[config.mk]
export PLATFORM = asap7
export DESIGN_NAME = bcd_serial_addsub
export DESIGN_NICKNAME = d
export VERILOG_FILES = /design/src/rtl/bcd_serial_addsub.sv
export SDC_FILE = /design/constraint.sdc
export NUM_CORES = 1
export LEC_CHECK = 0
export BUFFER_PORTS_ARGS = -buffer_cell BUFx2_ASAP7_75t_R
export CAP_MARGIN = 10
export CORE_ASPECT_RATIO = 0.7
export CORE_MARGIN = 2
export CORE_UTILIZATION = 47
export CORNER = BC
export CTS_CLUSTER_SIZE = 8
export DETAILED_ROUTE_END_ITERATION = 8
export GPL_TIMING_DRIVEN = 0
export PLACE_DENSITY = 0.67
export SLEW_MARGIN = 40
export SYNTH_ARGS = -nofsm -noshare
export SYNTH_HDL_FRONTEND = slang
export SYNTH_SLANG_ARGS = --single-unit
export TNS_END_PERCENT = 10
[constraint.sdc]
# times in ps, capacitances in fF
create_clock -name clk -period 930 [get_ports clk]
set_input_delay 186 -clock clk [delete_from_list [all_inputs] [get_ports clk]]
set_output_delay 186 -clock clk [all_outputs]
set_load 10 [all_outputs]
[src/rtl/bcd_serial_addsub.sv]
// Digit-serial BCD adder/subtractor: one decimal digit per clock, LSD first,
// with a start/busy/done handshake and a sticky invalid-digit flag.
module bcd_serial_addsub #(
    parameter int unsigned N_DIGITS = 4
) (
    input  logic                  clk,
    input  logic                  rst_n,
    input  logic                  start_i,
    input  logic                  sub_i,
    input  logic [4*N_DIGITS-1:0] a_i,
    input  logic [4*N_DIGITS-1:0] b_i,
    output logic                  busy_o,
    output logic                  done_o,
    output logic [4*N_DIGITS-1:0] sum_o,
    output logic                  cout_o,
    output logic                  err_o
);

    localparam int unsigned W    = 4 * N_DIGITS;
    localparam int unsigned IdxW = (N_DIGITS > 1) ? $clog2(N_DIGITS) : 1;
    localparam logic [IdxW-1:0] LastIdx = IdxW'(N_DIGITS - 1);

    typedef enum logic [1:0] {StIdle, StRun, StDone} state_e;

    state_e          state_q;
    logic [W-1:0]    a_q, b_q, shadow_q, sum_q;
    logic            sub_q, carry_q, err_acc_q;
    logic [IdxW-1:0] idx_q;
    logic            busy_q, done_q, cout_q, err_q;

    logic [3:0]      a_dig, b_dig, b_cmp, digit;
    logic [4:0]      dsum;
    logic            carry_d, err_d;
    logic [W-1:0]    shadow_d;

    // Digit step; subtraction uses nine's complement of b plus initial carry of 1.
    always_comb begin
        a_dig    = a_q[{idx_q, 2'b00} +: 4];
        b_dig    = b_q[{idx_q, 2'b00} +: 4];
        b_cmp    = sub_q ? (4'd9 - b_dig) : b_dig;
        dsum     = {1'b0, a_dig} + {1'b0, b_cmp} + {4'd0, carry_q};
        digit    = dsum[3:0];
        carry_d  = 1'b0;
        if (dsum > 5'd9) begin
            digit   = dsum[3:0] + 4'd6;
            carry_d = 1'b1;
        end
        err_d    = err_acc_q | (a_dig > 4'd9) | (b_dig > 4'd9);
        shadow_d = shadow_q;
        shadow_d[{idx_q, 2'b00} +: 4] = digit;
    end

    always_ff @(posedge clk or negedge rst_n) begin
        if (!rst_n) begin
            state_q   <= StIdle;
            a_q       <= '0;
            b_q       <= '0;
            shadow_q  <= '0;
            sum_q     <= '0;
            sub_q     <= 1'b0;
            carry_q   <= 1'b0;
            err_acc_q <= 1'b0;
            idx_q     <= '0;
            busy_q    <= 1'b0;
            done_q    <= 1'b0;
            cout_q    <= 1'b0;
            err_q     <= 1'b0;
        end else begin
            case (state_q)
                StIdle: begin
                    if (start_i) begin
                        a_q       <= a_i;
                        b_q       <= b_i;
                        sub_q     <= sub_i;
                        carry_q   <= sub_i;
                        idx_q     <= '0;
                        err_acc_q <= 1'b0;
                        busy_q    <= 1'b1;
                        state_q   <= StRun;
                    end
                end
                StRun: begin
                    shadow_q  <= shadow_d;
                    carry_q   <= carry_d;
                    err_acc_q <= err_d;
                    if (idx_q == LastIdx) begin
                        // Publish the whole result at once so sum_o never shows a partial value.
                        idx_q   <= '0;
                        sum_q   <= shadow_d;
                        cout_q  <= carry_d;
                        err_q   <= err_d;
                        done_q  <= 1'b1;
                        state_q <= StDone;
                    end else begin
                        idx_q <= idx_q + 1'b1;
                    end
                end
                StDone: begin
                    done_q  <= 1'b0;
                    busy_q  <= 1'b0;
                    state_q <= StIdle;
                end
                default: state_q <= StIdle;
            endcase
        end
    end

    assign busy_o = busy_q;
    assign done_o = done_q;
    assign sum_o  = sum_q;
    assign cout_o = cout_q;
    assign err_o  = err_q;

endmodule

; ---- Word-level counts from Yosys, hierarchy flattened
; Index checks and enable logic that the tools add are counted.
; W data, S select, Z words.
[op_classes]
magnitude_cmp = 3
n_div = 0
eq_ne = 5
add_sub_neg = 6
shift = 4
bitwise = 2
multipliers = 0
n_mux = 18
n_reduce_logical = 10
[ops]
columns = operator, count
row1 = $shiftx A16 B5 Y4, 2
row2 = $bwmux W16, 1
row3 = $shift A4 B6 Y16 const A, 1
row4 = $shiftx A4 B6 Y16, 1
row5 = $reduce_and A2 Y1, 6
row6 = $gt A4 B4 Y1 const B, 2
row7 = $mux W2, 4
row8 = $mux W4, 2
row9 = $pmux W1 S2, 4
row10 = $pmux W2 S2, 2
row11 = $neg A4 Y6, 1
row12 = $reduce_bool A2 Y1, 3
row13 = $add A4 B4 Y5, 1
row14 = $add A5 B1 Y5, 1
row15 = $gt A5 B4 Y1 const B, 1
row16 = $mux W1, 5
row17 = $add A4 B3 Y4 const B, 1
row18 = $eq A2 B2 Y1 const B, 2
row19 = $ne A2 B2 Y1 const B, 2
row20 = $sub A4 B4 Y4 const A, 1
row21 = $add A2 B1 Y2 const B, 1
row22 = $eq A2 B1 Y1 const B, 1
row23 = $logic_not A2 Y1, 1
row24 = $or A1 B1 Y1, 2
[totals]
inputBits = 36
memories = 0
word_cells = 61
latchBits = 0
romBits = 0
mem_bits_rw = 0
register_bits = 75
output_inout_bits = 20

; ---- Longest topological paths before layout
; Gate-level depths: netlist of run 1.
[logic_depth]
word_depth = 9
depth_mapped = 17
ltp_nobuf = 14

; ---- Worst setup path before layout of run 1
; No wires, ideal clock.
[synth_timing]
path_kind = register to register
startpoint = register idx_q[0]
endpoint = register shadow_q[10]
synth_period_minus_slack_ps = 411.7
t_required_ps = 915.2
slack_ps = 518.3
path_stages_with_launch = 17
n_path_buf = 2
setup_time_ps = 14.8
arrival_time_ps = 397.0
cell_sequence = DFFASRHQNx1 > BUFx6f > BUFx2 > OR2x2 > OAI21x1 > AO21x1 > XNOR2x2 > FAx1 > NOR2x1 > MAJx2 > INVx1 > AO221x1 > FAx1 > NOR2x1 > OR2x2 > AND2x2 > OA31x2
[synth_between]
elab_chain_cells = 9
elab_cells_between_ends = 13
classes_between = 5 x add/sub / 1 x order compare / 4 x shift / 3 x mux
[synth_lines]
columns = element, line_no
row1 = from (decl), 28  ; logic [IdxW-1:0] idx_q;
row2 = from (signal assigned), 95  ; idx_q <= idx_q + 1'b1;
row3 = $shiftx A16 B5 Y4, 39  ; b_dig = b_q[{idx_q, 2'b00} +: 4];
row4 = $sub A4 B4 Y4, 40  ; b_cmp = sub_q ? (4'd9 - b_dig) : b_dig;
row5 = $mux W4, 40
row6 = $add A4 B4 Y5, 41  ; dsum = {1'b0, a_dig} + {1'b0, b_cmp} + {4'd0, carry_q};
row7 = $add A5 B1 Y5, 41
row8 = $add A4 B3 Y4 or $gt A5 B4 Y1 (tied branches), "45, 44"
row9 = $mux W4, 44  ; if (dsum > 5'd9) begin
row10 = $shiftx A4 B6 Y16, 50  ; shadow_d[{idx_q, 2'b00} +: 4] = digit;
row11 = $bwmux W16 *, 50
row12 = to (signal assigned), 83  ; shadow_q <= shadow_d;
row13 = to (decl), 26  ; logic [W-1:0] a_q, b_q, shadow_q, sum_q;
; Every way passes the cells marked *; elsewhere a longest branch is shown, timed or not.
; A chain may end at the register's enable or synchronous reset.

; ---- Final worst setup path of run 1
[layout_timing]
startpoint = register idx_q[0]
endpoint = register sum_q[13], in the netlist sum_o[13]
[layout_between]
elab_chain_cells = 9
elab_cells_between_ends = 15
classes_between = 5 x add/sub / 1 x order compare / 1 x eq/ne / 4 x shift / 3 x mux / 1 x reduce/logical
[layout_lines]
columns = element, line_no
row1 = $shiftx A16 B5 Y4, 39
row2 = $sub A4 B4 Y4, 40
row3 = $mux W4, 40
row4 = $add A4 B4 Y5, 41
row5 = $add A5 B1 Y5, 41
row6 = $add A4 B3 Y4 or $gt A5 B4 Y1 (tied branches), "45, 44"
row7 = $mux W4, 44
row8 = $shiftx A4 B6 Y16, 50
row9 = $bwmux W16, 50
row10 = to (signal assigned), 89  ; sum_q <= shadow_d;
row11 = to (decl), 26
; Several ways; a longest one is shown, not always the timed one.

==> flow_summary.ini, run 1 <==
[floorplanning]
core_area_sq_um = 109
die_w_um = 16.7
top_level_ports = 56
die_area_sq_um = 216
std_cell_rows = 32
start_util_pct = 48.7
die_h_um = 12.9

[worst_setup_path]
reg2reg_to = sum_o[13]
cp_slowest_cell = FAx1
reg2reg_depth = 16
critPathTopFamily = adder cells
r2r_setup_slack_ps = 478
critPathLaunchType = flip-flop
cpPeakStageDelay_ps = 70
critPathCaptureType = flip-flop
crit_start = idx_q[0]
cp.required_ps = 972
path_buf_inv = 4
critPathArrivalTime_ps = 494
crit_fanout = 10
worstPathCellList = BUFx6f -> BUFx2 -> OR2x2 -> OAI21x1 -> AO21x1 -> XNOR2x2 -> FAx1 -> NOR2x1 -> MAJx2 -> INVx1 -> AO221x1 -> FAx1 -> NAND2x1 -> INVx1 -> AO221x2 -> OA21x2
timing.rr.start = idx_q[0]
crit_type = flip-flop to flip-flop

[placement]
gp_congestion = 0.572
dpl.hpwl_um = 801
portBuffers = 55

[timing]
rsz0062_at_grt = no
fin_crit_sh_pct = 48.6
setup_tns_ps = 0
tightest_slew_ps = 87.1
max_freq_mhz = 2210
hold_violations = 0
slew_headroom_pct = 72.8
post-route-min-period_ps = 452
skew_ps = 3.04
slew_violations = 0
setup_violations = 0

[finish]
diodes = 0
final_layout_size_suffix_gt1_share_pct = 31.4
fillCellCount = 630
fin_util_pct = 59.3
multi_input_area_sq_um = 22.7
regArea_sq_um = 26.9
area_growth_pct = 21.7
nNetsFinal = 537

[clock_tree]
htree_levels = 3
tritoncts = built
postCtsSetupBuffers = 0
cts_buffer_depth = 2
holdBufCountCts = 0
clk_latency_ps = 47
cts_sinks = 71
cts_buffers = 9
clk_pin_slew_ps = 17
cts_root_buf = BUFx4
post_cts_resize_count = 0

[min_path]
hold_class = flip-flop to flip-flop
hp-start = sum_o[15]
hold_path_end = sum_o[15]
whs_path_depth = 1

[detailed_routing]
via_per_inst = 6.42
detail_route.wl_per_cell_um = 1.89
via_count = 3639
drt_wl_total_mm = 1.07
drt_iter0_markers = 146
drc = 0
drt_first_pass_iters = 4
postRouteAntennaNets = 0

[yosys]
synth.ff_latch_count = 71
synthAdderAreaFrac_pct = 1.40
synth_simple_gate_area_share_pct = 17.7
synth-seq-area-share_pct = 50.6
yosys.area.top_type = DFFASRHQNx1
syn_inst = 360
synth_top_area_share_pct = 50.6
synth-compound-area-share_pct = 21.7
synth_area_sq_um = 53.2
synth.avg_cell_area_sq_um = 0.148
synthTopCellsByArea = DFFASRHQNx1, AO21x1, NAND2x1
synth_warnings = 1
synthXorXnorAreaFrac_pct = 1.86
synth_cell_types = 34
synth_comb_area_leader = compound AO/OA/AOI/OAI gates

[global_routing]
grt_pass1_vias = 3407
grtUsageTotal_pct = 6.22
grt_pass1_wl_mm = 1.72
grt_max_degree = 72
grt_overflow = 0

[flow_run]
cap_violations = 0

[status]
status = finished, final reports clean
-- worst register-to-register path: cells and delay by family, from the launching register on --
kind                     cells  stage delay, ps
buffers and inverters        4              76
AND/OR/NAND/NOR              3              67
adder cells (fa/ha/maj)      3             126
XOR/XNOR                     1              27
flip-flops                   1              54
AO/OA/AOI/OAI                5              98
-- cells in the mapped netlist, drive strengths merged --
master,count
DFFASRHQN,71
AO21,46
INV,44
NAND2,41
NOR2,38
OA21,25
BUF,20
OA211,9
AND2,8
OR2,8
AOI21,7
AND3,6
OAI21,6
AOI22,5
OR3,4
XOR2,4
FA,3
OA31,3
AO221,2
AO32,2
OA22,2
XNOR2,2
AO22,1
MAJ,1
OR4,1
TIEHI,1
-- kinds of logic (layout without fill, tap and decap cells) --
kind of cell / Yosys count / after routing
AOI/OAI and AO/OA: 108 / 108
xor gates and xnor gates: 6 / 6
adders and majority gates: 4 / 4
buffers and inverters: 64 / 137
DFF: 71 / 71
other: 1 / 71
and+or+nand+nor: 106 / 106
-- how the worst max path moves through the flow --
stage                              end  slack, ps  depth (start not counted)
final                        sum_o[13]        478                         16
after global routing       shadow_q[2]        465                         16
after CTS                    sum_o[13]        480                         16
after detailed placement     sum_o[13]        485                         16
after global placement       sum_o[13]        487                         16
after floorplan           shadow_q[10]        518                         16
-- sequential cells by signal, indices dropped and copies added (netlist names), 2 cells and up --
signal and flops:
shadow_q 12, idx_q 2, b_q 16, sum_o 16, state_q 2, a_q 16
-- cells in the final DEF, fill, tap and decap left out, types with 4 or more instances in the layout --
| cell type | instances |
|---|---|
| AND2x2 | 6 |
| AND3x1 | 6 |
| AO21x1 | 44 |
| AOI21x1 | 7 |
| AOI22x1 | 5 |
| BUFx2 | 74 |
| BUFx4 | 9 |
| DFFASRHQNx1 | 71 |
| INVx1 | 43 |
| NAND2x1 | 41 |
| NOR2x1 | 38 |
| OA211x2 | 9 |
| OA21x2 | 25 |
| OAI21x1 | 6 |
| OR2x2 | 8 |
| OR3x1 | 4 |
| TIEHIx1 | 71 |
-- routing by layer --
metal  global-route usage, %  routed length, um  vias to the layer above
M1                         -                  -                     1363
M2                      15.3                464                     2021
M3                      10.5                453                      221
M4                      2.90                117                       34
M5                      2.02                 39                        0
M6                         0                  0                        0
M7                         0                  0                        -
-- through the flow --
| stage | hold slack [ps] | cell area, sq um | setup slack [ps] | instances |
|---|---|---|---|---|
| after detailed placement | 38.8 | 62.2 | 485 | 549 |
| after global placement | 38.8 | 62.1 | 487 | 549 |
| final | 39.0 | 64.7 | 478 | 567 |
| after floorplan | 37.2 | 56.3 | 518 | 430 |
| after CTS | 38.9 | 64.2 | 480 | 565 |
| after global routing | 40.2 | 64.7 | 465 | 567 |
-- layout make-up --
class                   count  share of cell area, %
repair buffers             57                   7.12
clock buffers              15                   2.99
tie cells                  71                   4.80
plain buffers              20                   2.48
multi-input cells         224                   35.0
flip-flops and latches     71                   41.6
clock inverters             1                  0.113
inverters                  44                   3.04
well taps                  64                   2.88
Power of run 1 is not shown: default switching activity piles up to over one toggle a cycle in this logic, so the estimate is an artifact.
==> run 2, diff against run 1 <==
clock period = 420 ps   (was 930 ps; I/O delays follow)
==> run 2 against run 1 <==
  * Sequential share of layout area fell by 0.23 points
  * First-iteration DRC count fell by 14%
  * Critical path depth rose by 1
  * Non-clock buffer count rose by 4
  * Count of clock-buffer cells in the layout did not move
  * Worst setup slack got worse by 470 ps
  * Fmax rose by 10%
  * Worst hold slack got worse by 1.1 ps
  * Utilization rose by 0.33 points
  * Sequential cell count did not move
  * Largest cell class unchanged
==> flow_summary.ini, run 2 (same netlist as run 1, synthesis figures left out) <==
[finish]
final_common_cell = BUFx2
nNetsFinal = 541
fillCellCount = 633
regArea_sq_um = 26.9
multi_input_area_sq_um = 22.7
final_layout_size_suffix_gt1_share_pct = 32.0
layout_common_cells = BUFx2, DFFASRHQNx1, TIEHIx1, AO21x1, INVx1
area_growth_pct = 22.4
diodes = 0
fin_util_pct = 59.6

[timing]
tightest_slew_ps = 76.2
hold_violations = 0
post-route-min-period_ps = 409
rsz0062_at_grt = no
skew_ps = 3.13
slew_headroom_pct = 76.2
fin_crit_sh_pct = 97.5
slew_violations = 0
max_freq_mhz = 2440
setup_violations = 0

[clock_tree]
cts_buffer_depth = 2
tritoncts = built
cts_buffers = 9
clk_latency_ps = 47
htree_levels = 3
cts_sinks = 71
clk_pin_slew_ps = 17
cts_root_buf = BUFx4

[detailed_routing]
wl_m2_um = 465
m3WireLength_um = 448
postRouteAntennaNets = 0
via_count = 3665
drt_wl_total_mm = 1.07
drt_iter0_markers = 125
via_per_inst = 6.42
dr_wl_m4_um = 120
detail_route.wl_per_cell_um = 1.88
drt_first_pass_iters = 4
drc = 0

[min_path]
hold_class = input pin to async pin

[worst_setup_path]
path_buf_inv = 6
critPathCaptureType = flip-flop
path_common_cell = INVx1
worstPathCellList = INVx1 -> BUFx2 -> OA211x2 -> AO21x1 -> XNOR2x2 -> FAx1 -> BUFx3 -> NOR2x1 -> MAJx2 -> INVx1 -> AO221x1 -> FAx1 -> BUFx3 -> NAND2x1 -> INVx1 -> AO221x2 -> OA21x2
reg2reg_depth = 17
reg2reg_to = shadow_q[5]
timing.rr.start = idx_q[1]
crit_fanout = 10
cp_slowest_cell = DFFASRHQNx1
cp.required_ps = 453
critPathLaunchType = flip-flop
cpPeakStageDelay_ps = 51
critPathArrivalTime_ps = 442
crit_type = flip-flop to flip-flop
r2r_setup_slack_ps = 11
critPathTopFamily = compound AO/OA/AOI/OAI gates

[floorplanning]
die_area_sq_um = 216
top_level_ports = 56
std_cell_rows = 32
core_area_sq_um = 109
start_util_pct = 48.7
die_h_um = 12.9
die_w_um = 16.7

[global_routing]
grt_pass1_vias = 3422
grtUsageTotal_pct = 6.24
grt_overflow = 0
grt_max_degree = 72
grt_pass1_wl_mm = 1.72

[flow_run]
cap_violations = 0

[placement]
gp_congestion = 0.572
portBuffers = 55
dpl.hpwl_um = 801

[status]
status = finished, final reports clean
[run 2: changes by cell type in the layout (fill, tap and decap cells not counted), sizes merged]
cell / previous run / this run
BUF: 92 / 96
[run 2: cell type report]
cell class              instances  share of cell area, %
plain buffers                  19                   2.35
tie cells                      71                   4.77
repair buffers                 62                   7.75
clock buffers                  15                   2.98
flip-flops and latches         71                   41.3
inverters                      44                   3.02
multi-input cells             224                   34.8
clock inverters                 1                  0.112
well taps                      64                   2.87
[run 2: routing by layer]
metal,share of wire [%],vias up,GRT usage [%]
M1,-,1371,-
M2,43,2033,15.4
M3,42,225,10.6
M4,11,36,2.84
M5,3.6,0,2.02
M6,0,0,0
M7,0,-,0
[run 2: what timing repair did]
item | 4_1_cts | 5_1_grt
hold buffers | 0 | 0
setup buffers | 4 | 1
setup endpoints to repair | 12 | 7
endpoints found under the hold margin | 0 | 0
resized for setup | 0 | 0
pin swaps | 2 | 1
[run 2: how the worst max path moves through the flow]
stage,start,to,cells after the start
final,idx_q[1],shadow_q[5],17
after global routing,idx_q[1],shadow_q[5],17
after CTS,idx_q[0],shadow_q[5],18
after detailed placement,idx_q[0],sum_o[13],16
after global placement,idx_q[0],sum_o[13],16
after floorplan,idx_q[0],shadow_q[2],16
[run 2: worst reg2reg max path, delay by kind of cell (launching register included)]
kind / cells / stage delay (ps)
AOI/OAI and AO/OA: 5 / 124
and+or+nand+nor: 2 / 20
DFF: 1 / 51
buffers and inverters: 6 / 102
adders and majority gates: 3 / 77
xor gates and xnor gates: 1 / 21
[run 2: stage by stage]
stage	hold slack [ps]	setup WS (ps)	instance area, sq um	setup TNS, ps	instances
after floorplan	37.2	8.28	56.3	0	430
after global placement	38.8	-23.2	62.1	-190	549
after detailed placement	38.8	-24.6	62.2	-211	549
after CTS	38.9	2.26	64.5	0	569
after global routing	35.7	0.845	65.1	0	571
final	37.9	10.6	65.1	0	571
Power of run 2 is left out for the same reason.
==> run 3, diff against run 2 <==
BUFFER_PORTS_ARGS = -buffer_cell BUFx4_ASAP7_75t_R   (was -buffer_cell BUFx2_ASAP7_75t_R)
==> run 3 against run 2 <==
  * Cell count fell by 0.18%
  * Sequential cell count did not move
  * Via count fell by 1.7%
  * Routed wire length fell by 0.84%
  * Count of clock-buffer cells in the layout fell by 2
  * Clock skew fell by 0.098 ps
  * Die area did not move
  * Utilization rose by 0.87 points
  * Worst hold slack improved by 1.6 ps
  * Register-to-register slack barely moved
  * Critical endpoint unchanged
  * Largest cell class unchanged
==> flow_summary.ini, run 3 (same netlist as run 1, synthesis figures left out) <==
[timing]
slew_violations = 0
skew_ps = 3.03
post-route-min-period_ps = 409
setup_violations = 0
rsz0062_at_grt = no
setup_tns_ps = 0
max_freq_mhz = 2440
hold_violations = 0
fin_crit_sh_pct = 97.4
slew_headroom_pct = 50.5
tightest_slew_ps = 158

[status]
status = finished, final reports clean

[min_path]
hold_class = flip-flop to flip-flop

[finish]
layout_common_cells = DFFASRHQNx1, TIEHIx1, BUFx4, AO21x1, INVx1
fillCellCount = 618
multi_input_area_sq_um = 22.7
diodes = 0
area_growth_pct = 24.2
regArea_sq_um = 26.9
nNetsFinal = 541
final_layout_size_suffix_gt1_share_pct = 31.8

[global_routing]
grt_pass1_wl_mm = 1.74
grtUsageTotal_pct = 6.26
grt_overflow = 0
grt_max_degree = 72
grt_pass1_vias = 3359

[worst_setup_path]
r2r_setup_slack_ps = 11
crit_fanout = 10
cp.required_ps = 453
worstPathCellList = INVx1 -> BUFx2 -> OA211x2 -> AO21x1 -> XNOR2x2 -> FAx1 -> NOR2x1 -> MAJx2 -> INVx1 -> AO221x1 -> FAx1 -> BUFx3 -> NAND2x1 -> INVx1 -> AO221x2 -> OA21x2
critPathLaunchType = flip-flop
path_common_cell = INVx1
cp_slowest_cell = DFFASRHQNx1
crit_type = flip-flop to flip-flop
critPathArrivalTime_ps = 442
cpPeakStageDelay_ps = 52
critPathCaptureType = flip-flop

[placement]
portBuffers = 55
dpl.hpwl_um = 792
gp_congestion = 0.569

[detailed_routing]
drc = 0
drt_wl_total_mm = 1.07
via_count = 3604
wl_m2_um = 490
detail_route.wl_per_cell_um = 1.87
m3WireLength_um = 434
postRouteAntennaNets = 0
via_per_inst = 6.32
dr_wl_m4_um = 102
drt_iter0_markers = 82
drt_first_pass_iters = 3

[clock_tree]
cts_root_buf = BUFx4
clk_pin_slew_ps = 17
htree_levels = 3
cts_buffers = 9
cts_sinks = 71
tritoncts = built
clk_latency_ps = 47
cts_buffer_depth = 2

[flow_run]
cap_violations = 0

[floorplanning]
die_w_um = 16.7
die_h_um = 12.9
core_area_sq_um = 109
std_cell_rows = 32
start_util_pct = 48.7
die_area_sq_um = 216
top_level_ports = 56
-- run 3: path summary, 6_finish.rpt --
kind / start / to / cells after the start
min in group asynchronous: rst_n / sum_o[10] / 1
max: idx_q[1] / shadow_q[5] / 16
min: sum_o[15] / sum_o[15] / 1
min reg2reg: sum_o[15] / sum_o[15] / 1
max reg2reg: idx_q[1] / shadow_q[5] / 16
max in group asynchronous: rst_n / state_q[0] / 1
-- run 3: layer usage --
| layer | global-route usage, % | vias to the layer above | share of wire (%) |
|---|---|---|---|
| M5 | 1.66 | 0 | 3.5 |
| M7 | 0 | - | 0 |
| M4 | 2.66 | 36 | 9.6 |
| M2 | 16.1 | 1996 | 46 |
| M1 | - | 1372 | - |
| M6 | 0 | 0 | 0 |
| M3 | 10.4 | 200 | 41 |
-- run 3: worst max-delay path, delay by kind of cell (launching register included) --
family	cells	cell delay [ps]
buffers and inverters	5	82
AND/OR/NAND/NOR	2	25
adder cells (fa/ha/maj)	3	88
flip-flops	1	52
AO/OA/AOI/OAI	5	123
XOR/XNOR	1	21
-- run 3: layout make-up --
cell class	instances	share of cell area (%)
plain buffers	19	2.32
clock buffers	13	2.47
clock inverters	2	0.221
inverters	44	2.98
multi-input cells	224	34.3
flip-flops and latches	71	40.7
well taps	64	2.82
tie cells	71	4.70
repair buffers	62	9.42
-- run 3: per-stage QoR --
step,instance area (sq um),util [%],setup slack (ps),instances,hold slack (ps)
after global routing,66.1,60.5,0.662,570,41.0
after global placement,63.7,58.4,-26.5,549,39.3
after CTS,66.0,60.4,3.95,569,39.6
after detailed placement,63.7,58.4,-30.1,549,39.4
after floorplan,56.3,-,8.28,430,37.2
final,66.1,60.5,10.8,570,39.4
-- run 3: timing repair --
action,CTS,global route
pin swaps,2,1
gates resized for setup,0,0
setup buffers,5,2
hold buffers,0,0
endpoints found under the setup margin,13,7
Power of run 3 is left out for the same reason.
